$ cat config.mk
export PLATFORM = ihp-sg13g2
export DESIGN_NAME = drop_scheduler
export DESIGN_NICKNAME = d
export VERILOG_FILES = /design/src/rtl/drop_scheduler.sv
export SDC_FILE = /design/constraint.sdc
export NUM_CORES = 1
export LEC_CHECK = 0
export BUFFER_PORTS_ARGS = -buffer_cell sg13g2_buf_2
export CAP_MARGIN = 10
export CORE_ASPECT_RATIO = 0.75
export CORE_UTILIZATION = 59
export DETAILED_ROUTE_END_ITERATION = 8
export MAX_ROUTING_LAYER = Metal4
export PLACE_DENSITY = 0.82
export SLEW_MARGIN = 30
export SYNTH_ARGS = -nofsm -noshare
export SYNTH_HDL_FRONTEND = slang
export SYNTH_SLANG_ARGS = --single-unit
$ cat constraint.sdc
create_clock -name clk -period 4.35 [get_ports clk]
set_input_delay 0.6525 -clock clk [delete_from_list [all_inputs] [get_ports clk]]
set_output_delay 0.6525 -clock clk [all_outputs]
set_load 0.005 [all_outputs]
$ cat src/rtl/drop_scheduler.sv
// rtl/drop_scheduler.sv - BuildingDrops scene FSM, block spawn/fall, player lanes and collision
// Optional level input `pause` is compiled in when DROP_PAUSE_EN is defined.
module drop_scheduler #(
  parameter int TICK_DIV  = 250000,
  parameter int STEP      = 4,
  parameter int SPAWN_GAP = 40,
  parameter int FLOOR_ROW = 400,
  parameter int BLOCK_H   = 80,
  parameter int SCREEN_H  = 480,
  parameter int PARK      = 600
) (
  input  logic        clk,
  input  logic        rst,
  input  logic        start,
  input  logic        move_left,
  input  logic        move_right,
`ifdef DROP_PAUSE_EN
  input  logic        pause,
`endif
  output logic [11:0] blocks,
  output logic [59:0] pos_blocks,
  output logic [1:0]  people,
  output logic [1:0]  scene,
  output logic [15:0] score,
  output logic [5:0]  active
);
  localparam int NSLOT = 6;
  localparam int TW = (TICK_DIV > 1) ? $clog2(TICK_DIV) : 1;
  localparam int SW = (SPAWN_GAP > 1) ? $clog2(SPAWN_GAP) : 1;
  localparam logic [TW-1:0] TICK_LAST  = TW'(TICK_DIV - 1);
  localparam logic [SW-1:0] SPAWN_LAST = SW'(SPAWN_GAP - 1);
  localparam logic [9:0]    STEP_V     = 10'(STEP);
  localparam logic [9:0]    PARK_V     = 10'(PARK);
  localparam logic [9:0]    SCREEN_V   = 10'(SCREEN_H);
  localparam logic [10:0]   BLOCK_V    = 11'(BLOCK_H);
  localparam logic [10:0]   FLOOR_V    = 11'(FLOOR_ROW);

  typedef enum logic [1:0] {
    SC_START = 2'd0,
    SC_RUN   = 2'd1,
    SC_END   = 2'd2
  } scene_t;

  scene_t           state_q, state_d;
  logic [1:0]       lane_q [NSLOT];
  logic [1:0]       lane_d [NSLOT];
  logic [9:0]       pos_q  [NSLOT];
  logic [9:0]       pos_d  [NSLOT];
  logic [NSLOT-1:0] act_q, act_d;
  logic [1:0]       people_q, people_d;
  logic [15:0]      score_q, score_d;
  logic [TW-1:0]    tcnt_q, tcnt_d;
  logic [SW-1:0]    scnt_q, scnt_d;
  logic [15:0]      lfsr_q;
  logic             start_q, left_q, right_q;

  logic             hold, start_edge, left_edge, right_edge, tick, collide;
  logic [9:0]       nxt_pos;
  logic [2:0]       retired;
  logic             found;
  logic [16:0]      score_sum;

`ifdef DROP_PAUSE_EN
  assign hold = pause;
`else
  assign hold = 1'b0;
`endif

  assign start_edge = start & ~start_q & ~hold;
  assign left_edge  = move_left & ~left_q;
  assign right_edge = move_right & ~right_q;
  assign tick       = (state_q == SC_RUN) && !hold && (tcnt_q == TICK_LAST);

  // Evaluated on registered state only, so a lane change counts from the next cycle.
  always_comb begin
    collide = 1'b0;
    for (int i = 0; i < NSLOT; i++) begin
      if (act_q[i] && (lane_q[i] == people_q) &&
          (({1'b0, pos_q[i]} + BLOCK_V) > FLOOR_V) && (pos_q[i] < SCREEN_V))
        collide = 1'b1;
    end
  end

  always_comb begin
    state_d   = state_q;
    lane_d    = lane_q;
    pos_d     = pos_q;
    act_d     = act_q;
    people_d  = people_q;
    score_d   = score_q;
    tcnt_d    = tcnt_q;
    scnt_d    = scnt_q;
    nxt_pos   = '0;
    retired   = '0;
    found     = 1'b0;
    score_sum = '0;
    unique case (state_q)
      SC_START: begin
        if (start_edge) begin
          state_d = SC_RUN;
          for (int i = 0; i < NSLOT; i++) begin
            lane_d[i] = '0;
            pos_d[i]  = PARK_V;
          end
          act_d    = '0;
          people_d = 2'd1;
          score_d  = '0;
          tcnt_d   = '0;
          scnt_d   = '0;
        end
      end
      SC_RUN: begin
        if (!hold)
          tcnt_d = tick ? '0 : tcnt_q + 1'b1;
        if (tick) begin
          for (int i = 0; i < NSLOT; i++) begin
            if (act_q[i]) begin
              nxt_pos = pos_q[i] + STEP_V;
              if (nxt_pos >= SCREEN_V) begin
                act_d[i]  = 1'b0;
                pos_d[i]  = PARK_V;
                lane_d[i] = '0;
                retired   = retired + 3'd1;
              end else begin
                pos_d[i] = nxt_pos;
              end
            end
          end
          score_sum = {1'b0, score_q} + {14'd0, retired};
          score_d   = score_sum[16] ? 16'hFFFF : score_sum[15:0];
          // Free-slot search looks at act_q, so a slot retiring this tick is not reused yet.
          if (scnt_q == SPAWN_LAST) begin
            scnt_d = '0;
            for (int i = 0; i < NSLOT; i++) begin
              if (!act_q[i] && !found) begin
                found     = 1'b1;
                act_d[i]  = 1'b1;
                pos_d[i]  = '0;
                lane_d[i] = lfsr_q[1:0];
              end
            end
          end else begin
            scnt_d = scnt_q + 1'b1;
          end
        end
        if (!hold && !collide) begin
          if (left_edge && !right_edge && people_q != 2'd0)
            people_d = people_q - 2'd1;
          else if (right_edge && !left_edge && people_q != 2'd3)
            people_d = people_q + 2'd1;
        end
        if (collide)
          state_d = SC_END;
      end
      SC_END: begin
        if (start_edge)
          state_d = SC_START;
      end
      default: state_d = SC_START;
    endcase
  end

  always_ff @(posedge clk or posedge rst) begin
    if (rst) begin
      state_q  <= SC_START;
      act_q    <= '0;
      people_q <= 2'd1;
      score_q  <= '0;
      tcnt_q   <= '0;
      scnt_q   <= '0;
      lfsr_q   <= 16'hACE1;
      start_q  <= 1'b0;
      left_q   <= 1'b0;
      right_q  <= 1'b0;
      for (int i = 0; i < NSLOT; i++) begin
        lane_q[i] <= '0;
        pos_q[i]  <= PARK_V;
      end
    end else begin
      state_q  <= state_d;
      act_q    <= act_d;
      people_q <= people_d;
      score_q  <= score_d;
      tcnt_q   <= tcnt_d;
      scnt_q   <= scnt_d;
      lfsr_q   <= {lfsr_q[14:0], lfsr_q[15] ^ lfsr_q[13] ^ lfsr_q[12] ^ lfsr_q[10]};
      start_q  <= start;
      left_q   <= move_left;
      right_q  <= move_right;
      lane_q   <= lane_d;
      pos_q    <= pos_d;
    end
  end

  always_comb begin
    blocks     = '0;
    pos_blocks = '0;
    for (int i = 0; i < NSLOT; i++) begin
      blocks[2*i +: 2]      = lane_q[i];
      pos_blocks[10*i +: 10] = pos_q[i];
    end
  end

  assign people = people_q;
  assign scene  = state_q;
  assign score  = score_q;
  assign active = act_q;

endmodule

==> impl_metrics.env, run 1 <==
export IMPL_cp_top_family="simple AND/OR/NAND/NOR gates"
export IMPL_cts_setup_buffers=0
export IMPL_ys_ff_latch=141
export IMPL_critPathKind="flop to flop"
export IMPL_synth_compound_area_frac=0.163
export IMPL_chipWidth_um=219
export IMPL_cts_tree="built"
export IMPL_p_comb_frac=0.157
export IMPL_final_cells=1145
export IMPL_die_area_sq_um=37700
export IMPL_cp_required_ns=4.56
export IMPL_io_pins=103
export IMPL_metal3_length_um=15100
export IMPL_clk_latency_ns=0.37
export IMPL_antenna_found_initial=0
export IMPL_path_max_fanout=8
export IMPL_power_density_nw_per_um2=248
export IMPL_endpoint_kind="flop"
export IMPL_period_needed_ns=3.04
export IMPL_fp_coreArea_sq_um=24900
export IMPL_stdcell_area_sq_um=17200
export IMPL_syn_inst=992
export IMPL_cts_clk_slew_worst_paths_ns=0.02
export IMPL_dpl_hpwl_um=23700
export IMPL_drt_iter0_markers=636
export IMPL_dr_pass1_iters=5
export IMPL_setup_viol=0
export IMPL_synthFlopType="dfrbpq_1"
export IMPL_r2r_slack_ns=1.31
export IMPL_post_route_period_util=0.699
export IMPL_intPower_mw=3.27
export IMPL_synthMuxAreaShare=0.00864
export IMPL_worst_path_buf_inv=2
export IMPL_die_h_um=173
export IMPL_cts_buffer_depth=3
export IMPL_yosysWarnings=1
export IMPL_synth_area_leaders="dfrbpq_1 (46%), o21ai_1 (6.6%), nand2_1 (3.8%)"
export IMPL_grt_pass1_wl_um=50900
export IMPL_max_slew_margin_rel=0.785
export IMPL_drive_above_1_share=0.141
export IMPL_drc_errors=0
export IMPL_n_tap_cell=0
export IMPL_wl_um=32200
export IMPL_syn_area_sq_um=14900
export IMPL_grt_overflow=0
export IMPL_placed_area_sq_um=15600
export IMPL_wl_metal4_um=1490
export IMPL_drv_slew=0
export IMPL_synth_largest_area_cell="dfrbpq_1"
export IMPL_power_switching_mw=0.990
export IMPL_ys_top_cells_by_count="dfrbpq_1 (141), o21ai_1 (108), nand2_1 (79), nor2_1 (79), inv_1 (65)"
export IMPL_gp_congestion=0.624
export IMPL_track_usage=0.161
export IMPL_slowest_stage="nand4_1"
export IMPL_hold_violations=0
export IMPL_vias=7792
export IMPL_finalSetupTns_ns=0
export IMPL_syn_num_nets=997
export IMPL_syn_avg_cell_area_sq_um=15.0
export IMPL_clock_root_buffer="buf_8"
export IMPL_cts_inserted_buffers=49
export IMPL_drv_fanout=1
export IMPL_synthToLayoutAreaGrowth_pct=15.1
export IMPL_synth_comb_area_leader="simple AND/OR/NAND/NOR gates"
export IMPL_nFillCells=1206
export IMPL_ctsHoldBuffers=0
export IMPL_clkPwrFrac=0.369
export IMPL_p_seq_frac=0.474
export IMPL_yosys_area_share_simple=0.255
export IMPL_switching_share=0.232
export IMPL_cts_sinks=141
export IMPL_hold_path_class="flop to flop"
export IMPL_path_cells="nand3b_1 > and2_2 > nor4_2 > buf_1 > xnor2_1 > a221oi_1 > nor4_1 > nand2b_1 > o21ai_1 > nand4_1 > a21oi_2 > buf_1 > nand2_1 > a221oi_1"
export IMPL_rows=36
export IMPL_htree_num_levels=5
export IMPL_start_kind="flop"
export IMPL_wire_per_inst_um=28.1
export IMPL_dp_cells=1083
export IMPL_layout_nets=1139
export IMPL_cap_viol_max_count=0
export IMPL_viasPerCell=6.81
export IMPL_drtAntennaViolNets=0
export IMPL_peakVddDrop_uv=4200
export IMPL_outcome="finished with violations"
export IMPL_grt_pass1_vias=7698
export IMPL_tightest_slew_ns=0.539
export IMPL_slowest_delay_ns=0.36
export IMPL_p_leak_nw=589
export IMPL_fmax_mhz=329
export IMPL_skew_ns=0.00731
export IMPL_synth_top_area_share=0.463
export IMPL_yosysSeqAreaShare=0.463
export IMPL_rsz0062_at_grt="no"
export IMPL_violations="max-fanout violations"
export IMPL_arrival_ns=3.25
export IMPL_initial_core_util=0.599
export IMPL_drt_metal2_wl_um=15600
export IMPL_synth_cell_types=35
export IMPL_yosysMostFrequentCell="dfrbpq_1"
export IMPL_diodes=0
export IMPL_port_buffers=102
export IMPL_synth_xor_area_frac=0.0331
export IMPL_grt_max_degree=17
export IMPL_post_cts_resize_count=0
[routing by layer]
layer   part of all wire  global-route usage
Metal2              0.49               0.282
Metal3              0.47               0.188
Metal4             0.046             0.00291
Metal5                 0                   -
[final timing paths]
check                              start        endpoint  cells past startpoint
max                        pos_blocks[7]        score[7]                     14
min                            lfsr_q[8]       lfsr_q[9]                      0
max reg2reg                pos_blocks[7]        score[7]                     14
min reg2reg                    lfsr_q[8]       lfsr_q[9]                      0
max in group asynchronous            rst  pos_blocks[10]                      6
min in group asynchronous            rst       score[15]                      2
[cells by family after synthesis]
family,count (synthesis)
flops,141
xor+xnor,34
compound gates,240
buf+inv,150
simple gates,420
mux,7
[per-stage QoR]
stage	worst slack (ns)	hold WS (ns)	utilization	total power, mW
after floorplan	1.08	0.184	-	2.47
after global placement	1.66	0.184	0.626	2.67
after detailed placement	1.45	0.184	0.626	2.69
after CTS	1.38	0.189	0.689	4.26
after global routing	1.10	0.198	0.689	4.42
final	1.31	0.191	0.689	4.26
[final cells by class]
class	instances	area, sq um	share of cell area
flip-flops and latches	141	6910	0.403
multi-input cells	701	6860	0.400
clock buffers	49	1500	0.0877
repair buffers	176	1460	0.0852
inverters	65	354	0.0206
clock inverters	13	70.8	0.00412
[cell usage in the layout, fill, tap and decap left out, drive strengths merged, types with 13 or more instances in the layout]
cell      n
a21o     29
a21oi    64
a221oi   16
a22oi    23
and2     38
and3     13
buf     225
dfrbpq  141
inv      78
nand2    79
nand2b   25
nand3    48
nand3b   13
nand4    26
nor2     80
nor2b    20
nor3     37
nor4     20
o21ai   108
xnor2    18
xor2     16
[registers in the layout (all words and copies together), names as in the netlist]
signal      flops
start_q         1
scnt_q          6
tcnt_q         18
people          2
blocks         12
left_q          1
score          16
active          6
right_q         1
pos_blocks     60
lfsr_q         16
scene           2
[worst reg2reg max path: cells and delay by family, from the launching register on]
kind | cells | stage delay [ns]
compound gates | 4 | 0.72
flops | 1 | 0.24
buf+inv | 2 | 0.44
simple gates | 7 | 1.38
xor+xnor | 1 | 0.11
[power groups by stage]
stage	combinational (mW)	clock, mW	sequential, mW
final	0.670	1.57	2.02
after floorplan	0.474	0	2.00
after global routing	0.739	1.64	2.03
after CTS	0.663	1.58	2.02
after global placement	0.639	0	2.03
after detailed placement	0.654	0	2.03
No activity file was read; power rests on OpenSTA's default activity.
==> run 2, diff against run 1 <==
clock period = 3 ns   (was 4.35 ns; I/O delays follow)
==> impl_metrics.env, run 2 (synthesized netlist as in run 1, its figures left out) <==
export IMPL_metal3_length_um=15100
export IMPL_hold_violations=0
export IMPL_drc_errors=0
export IMPL_port_buffers=102
export IMPL_final_common_cell="dfrbpq_1"
export IMPL_track_usage=0.157
export IMPL_grt_overflow=0
export IMPL_cp_startpoint="pos_blocks[17]"
export IMPL_path_max_fanout=8
export IMPL_drv_slew=0
export IMPL_start_kind="flop"
export IMPL_period_needed_ns=2.72
export IMPL_die_area_sq_um=37700
export IMPL_largest_register_ffs=60
export IMPL_outcome="finished with violations"
export IMPL_fmax_mhz=368
export IMPL_tightest_slew_ns=0.494
export IMPL_hold_path_class="input pin to flop"
export IMPL_post_route_period_util=0.906
export IMPL_wl_metal4_um=1330
export IMPL_clk_latency_ns=0.37
export IMPL_max_slew_margin_rel=0.803
export IMPL_r2r_slack_ns=0.28
export IMPL_grt_max_degree=17
export IMPL_grt_pass1_wl_um=50300
export IMPL_skew_ns=0.00556
export IMPL_cts_tree="built"
export IMPL_cts_sinks=141
export IMPL_drt_iter0_markers=392
export IMPL_clock_root_buffer="buf_8"
export IMPL_timing_rr_start="pos_blocks[17]"
export IMPL_die_h_um=173
export IMPL_cap_viol_max_count=0
export IMPL_grt_pass1_vias=7832
export IMPL_p_leak_nw=586
export IMPL_dpl_hpwl_um=23300
export IMPL_setup_ws_ns=0.283
export IMPL_dr_pass1_iters=4
export IMPL_rows=36
export IMPL_ctsHoldBuffers=0
export IMPL_reg2reg_to="score[14]"
export IMPL_endpoint_kind="flop"
export IMPL_drtAntennaViolNets=0
export IMPL_critPathCapture="score[14]"
export IMPL_wl_um=31300
export IMPL_cts_inserted_buffers=49
export IMPL_initial_core_util=0.599
export IMPL_violations="max-fanout violations"
export IMPL_arrival_ns=2.94
export IMPL_finalSetupTns_ns=0
export IMPL_chipWidth_um=219
export IMPL_peakVddDrop_uv=18600
export IMPL_power_density_nw_per_um2=358
export IMPL_wire_per_inst_um=27.0
export IMPL_fp_coreArea_sq_um=24900
export IMPL_antenna_found_initial=0
export IMPL_rsz0062_at_grt="no"
export IMPL_routed_top_layer="Metal4"
export IMPL_layout_nets=1151
export IMPL_drive_above_1_share=0.141
export IMPL_io_pins=103
export IMPL_pre_cts_ws_ns=0.304
export IMPL_drv_fanout=1
export IMPL_worst_r2r_cell_count=14
export IMPL_cts_buffer_depth=3
export IMPL_htree_num_levels=5
export IMPL_critPathKind="flop to flop"
export IMPL_viasPerCell=6.62
export IMPL_vias=7661
export IMPL_layout_common_cells="dfrbpq_1 (141), o21ai_1 (108), buf_2 (102)"
export IMPL_synthToLayoutAreaGrowth_pct=15.7
export IMPL_diodes=0
export IMPL_gp_congestion=0.654
export IMPL_cts_clk_slew_worst_paths_ns=0.02
export IMPL_setup_viol=0
export IMPL_drt_metal2_wl_um=14900
export IMPL_cp_required_ns=3.23
export IMPL_n_tap_cell=0
==> run 2: worst max-delay path: stages, from the launching register on <==
cell and delay (ns):
dfrbpq_1 0.25, nand3b_1 0.14, and2_1 0.13, nor4_1 0.42
buf_1 0.22, xnor2_1 0.08, a221oi_1 0.16, nor4_1 0.10
nand2b_1 0.10, o21ai_1 0.16, nand4_1 0.19, a21oi_2 0.16
buf_1 0.19, nand3_1 0.12, a221oi_1 0.16
==> run 2: layout make-up <==
| type | count | area [sq um] |
|---|---|---|
| multi-input combinational | 701 | 6860 |
| inverter | 65 | 356 |
| fill | 1195 | 7640 |
| clock inverter | 13 | 70.8 |
| timing repair buffer | 188 | 1550 |
| clock buffer | 49 | 1500 |
| sequential | 141 | 6910 |
==> run 2: repair_timing <==
| action | in CTS | in global routing |
|---|---|---|
| setup buffers | 0 | 3 |
| resized for setup | 0 | 0 |
| endpoints found under the setup margin | 0 | 1 |
==> run 2: metrics by stage <==
step / power, mW / utilization / cell area [sq um] / cells / hold WS (ns)
4_1_cts: 6.17 / 0.692 / 17200 / 1154 / 0.167
3_3_place_gp: 3.86 / 0.629 / 15600 / 1092 / 0.185
2_1_floorplan: 3.57 / - / 14900 / 992 / 0.184
5_1_grt: 6.41 / 0.693 / 17200 / 1157 / 0.159
3_5_place_dp: 3.89 / 0.629 / 15600 / 1092 / 0.187
6_report: 6.17 / 0.693 / 17200 / 1157 / 0.182
==> run 2: how the worst min path moves through the flow <==
stage / startpoint / end / slack, ns / cells after the start
floorplan: lfsr_q[2] / lfsr_q[3] / 0.18 / 0
global placement: lfsr_q[8] / lfsr_q[9] / 0.18 / 0
detailed placement: lfsr_q[2] / lfsr_q[3] / 0.19 / 0
CTS: move_left / left_q / 0.17 / 1
global route: move_left / left_q / 0.16 / 1
finish: move_left / left_q / 0.18 / 1
==> run 2: routing by layer <==
metal,vias to the layer above,GRT usage
Metal1,3866,-
Metal3,246,0.191
Metal2,3549,0.263
Metal4,0,0.00595
Metal5,-,-
==> run 2: power by group <==
group / switching, mW / internal, mW
Combinational: 0.582 / 0.367
Sequential: 0.163 / 2.79
Clock: 0.681 / 1.59
Total: 1.43 / 4.75
==> run 3, diff against run 2 <==
CORE_MARGIN = 20   (was not set)
==> impl_metrics.env, run 3 (synthesized netlist as in run 1, its figures left out) <==
export IMPL_p_comb_frac=0.154
export IMPL_metal3_length_um=14900
export IMPL_ctsHoldBuffers=0
export IMPL_p_seq_frac=0.478
export IMPL_n_tap_cell=0
export IMPL_chipWidth_um=224
export IMPL_violations="max-fanout violations"
export IMPL_synthToLayoutAreaGrowth_pct=15.7
export IMPL_drive_above_1_share=0.144
export IMPL_wl_um=32300
export IMPL_cp_required_ns=3.23
export IMPL_path_cells="nor2b_2 > a21oi_1 > nor4_2 > buf_1 > and3_1 > buf_1 > a22oi_1 > and4_1 > a21oi_2 > o21ai_1 > a22oi_1 > a21oi_2 > buf_1 > and4_1 > nor3_1"
export IMPL_post_cts_resize_count=0
export IMPL_start_kind="flop"
export IMPL_drtAntennaViolNets=0
export IMPL_critPathKind="flop to flop"
export IMPL_drv_fanout=1
export IMPL_final_common_cell="dfrbpq_1"
export IMPL_grt_pass1_vias=7736
export IMPL_switching_share=0.232
export IMPL_post_route_period_util=0.933
export IMPL_fmax_mhz=357
export IMPL_dpl_hpwl_um=23700
export IMPL_endpoint_kind="flop"
export IMPL_hold_violations=0
export IMPL_layout_common_cells="dfrbpq_1 (141), o21ai_1 (108), buf_2 (104)"
export IMPL_hold_path_class="input pin to flop"
export IMPL_drv_slew=0
export IMPL_skew_ns=0.00711
export IMPL_rsz0062_at_grt="no"
export IMPL_max_slew_margin_rel=0.791
export IMPL_clk_latency_ns=0.37
export IMPL_initial_core_util=0.615
export IMPL_drt_iter0_markers=449
export IMPL_cts_inserted_buffers=49
export IMPL_drt_metal2_wl_um=15900
export IMPL_layout_nets=1149
export IMPL_p_leak_nw=558
export IMPL_cpMostUsedCell="buf_1"
export IMPL_grt_pass1_wl_um=51100
export IMPL_power_switching_mw=1.43
export IMPL_tightest_slew_ns=0.524
export IMPL_outcome="finished with violations"
export IMPL_port_buffers=102
export IMPL_antenna_found_initial=0
export IMPL_track_usage=0.150
export IMPL_rows=35
export IMPL_io_pins=103
export IMPL_die_h_um=178
export IMPL_slowest_delay_ns=0.34
export IMPL_cts_setup_buffers=0
export IMPL_largest_register_ffs=60
export IMPL_die_area_sq_um=39700
export IMPL_cts_buffer_depth=3
export IMPL_slowest_stage="nor4_2"
export IMPL_diodes=0
export IMPL_drc_errors=0
export IMPL_cts_clk_slew_worst_paths_ns=0.02
export IMPL_cts_sinks=141
export IMPL_setup_viol=0
export IMPL_wire_per_inst_um=28.0
export IMPL_wl_metal4_um=1420
export IMPL_power_density_nw_per_um2=358
export IMPL_fp_coreArea_sq_um=24300
export IMPL_period_needed_ns=2.80
export IMPL_path_max_fanout=8
export IMPL_gp_congestion=0.675
export IMPL_viasPerCell=6.68
export IMPL_vias=7711
export IMPL_holdWs_ns=0.181
export IMPL_intPower_mw=4.74
export IMPL_clkPwrFrac=0.369
export IMPL_htree_num_levels=5
export IMPL_dr_pass1_iters=5
export IMPL_grt_overflow=0
export IMPL_cap_viol_max_count=0
export IMPL_finalSetupTns_ns=0
export IMPL_clock_root_buffer="buf_8"
export IMPL_cts_tree="built"
export IMPL_arrival_ns=3.03
export IMPL_peakVddDrop_uv=9550
export IMPL_grt_max_degree=17
-- run 3: power groups by stage --
stage | combinational [mW] | clock (mW) | sequential (mW)
6_report | 0.949 | 2.28 | 2.95
2_1_floorplan | 0.688 | 0 | 2.89
5_1_grt | 1.04 | 2.38 | 2.97
4_1_cts | 0.945 | 2.28 | 2.95
3_3_place_gp | 0.907 | 0 | 2.96
3_5_place_dp | 0.925 | 0 | 2.97
-- run 3: path summary, 6_finish.rpt --
| kind | start | endpoint | slack, ns | cells after the start |
|---|---|---|---|---|
| setup / recovery | pos_blocks[2] | score[13] | 0.20 | 15 |
| setup reg to reg | pos_blocks[2] | score[13] | 0.20 | 15 |
| hold reg to reg | lfsr_q[5] | lfsr_q[6] | 0.19 | 0 |
| hold / removal | move_right | right_q | 0.18 | 1 |
| min in group asynchronous | rst | pos_blocks[7] | 0.32 | 2 |
| max in group asynchronous | rst | pos_blocks[56] | 1.80 | 6 |
-- run 3: cell type report --
class	instances	area, sq um
Inverter	65	356
Fill cell	1107	7020
Clock buffer	49	1500
Clock inverter	13	70.8
Timing Repair Buffer	186	1550
Sequential cell	141	6910
Multi-Input combinational cell	701	6860
-- run 3: metal layers --
metal	global-route usage	vias up	part of all wire
Metal5	-	-	0
Metal4	0.00181	0	0.044
Metal3	0.176	273	0.46
Metal1	-	3843	-
Metal2	0.265	3595	0.49
-- run 3: through the flow --
stage | worst slack (ns) | instances | cell area [sq um] | total power, mW | util
2_1_floorplan | 0.831 | 992 | 14900 | 3.57 | -
3_3_place_gp | 0.441 | 1093 | 15700 | 3.87 | 0.646
3_5_place_dp | 0.325 | 1093 | 15700 | 3.89 | 0.646
4_1_cts | 0.291 | 1155 | 17200 | 6.17 | 0.711
5_1_grt | 0.0140 | 1155 | 17200 | 6.40 | 0.711
6_report | 0.202 | 1155 | 17200 | 6.18 | 0.711
-- run 3: worst max-delay path, delay by kind of cell, from the launching register on --
kind	cells	cell delay (ns)
AO/OA/AOI/OAI	6	0.85
buffers and inverters	3	0.56
flip-flops	1	0.26
AND/OR/NAND/NOR	6	0.99
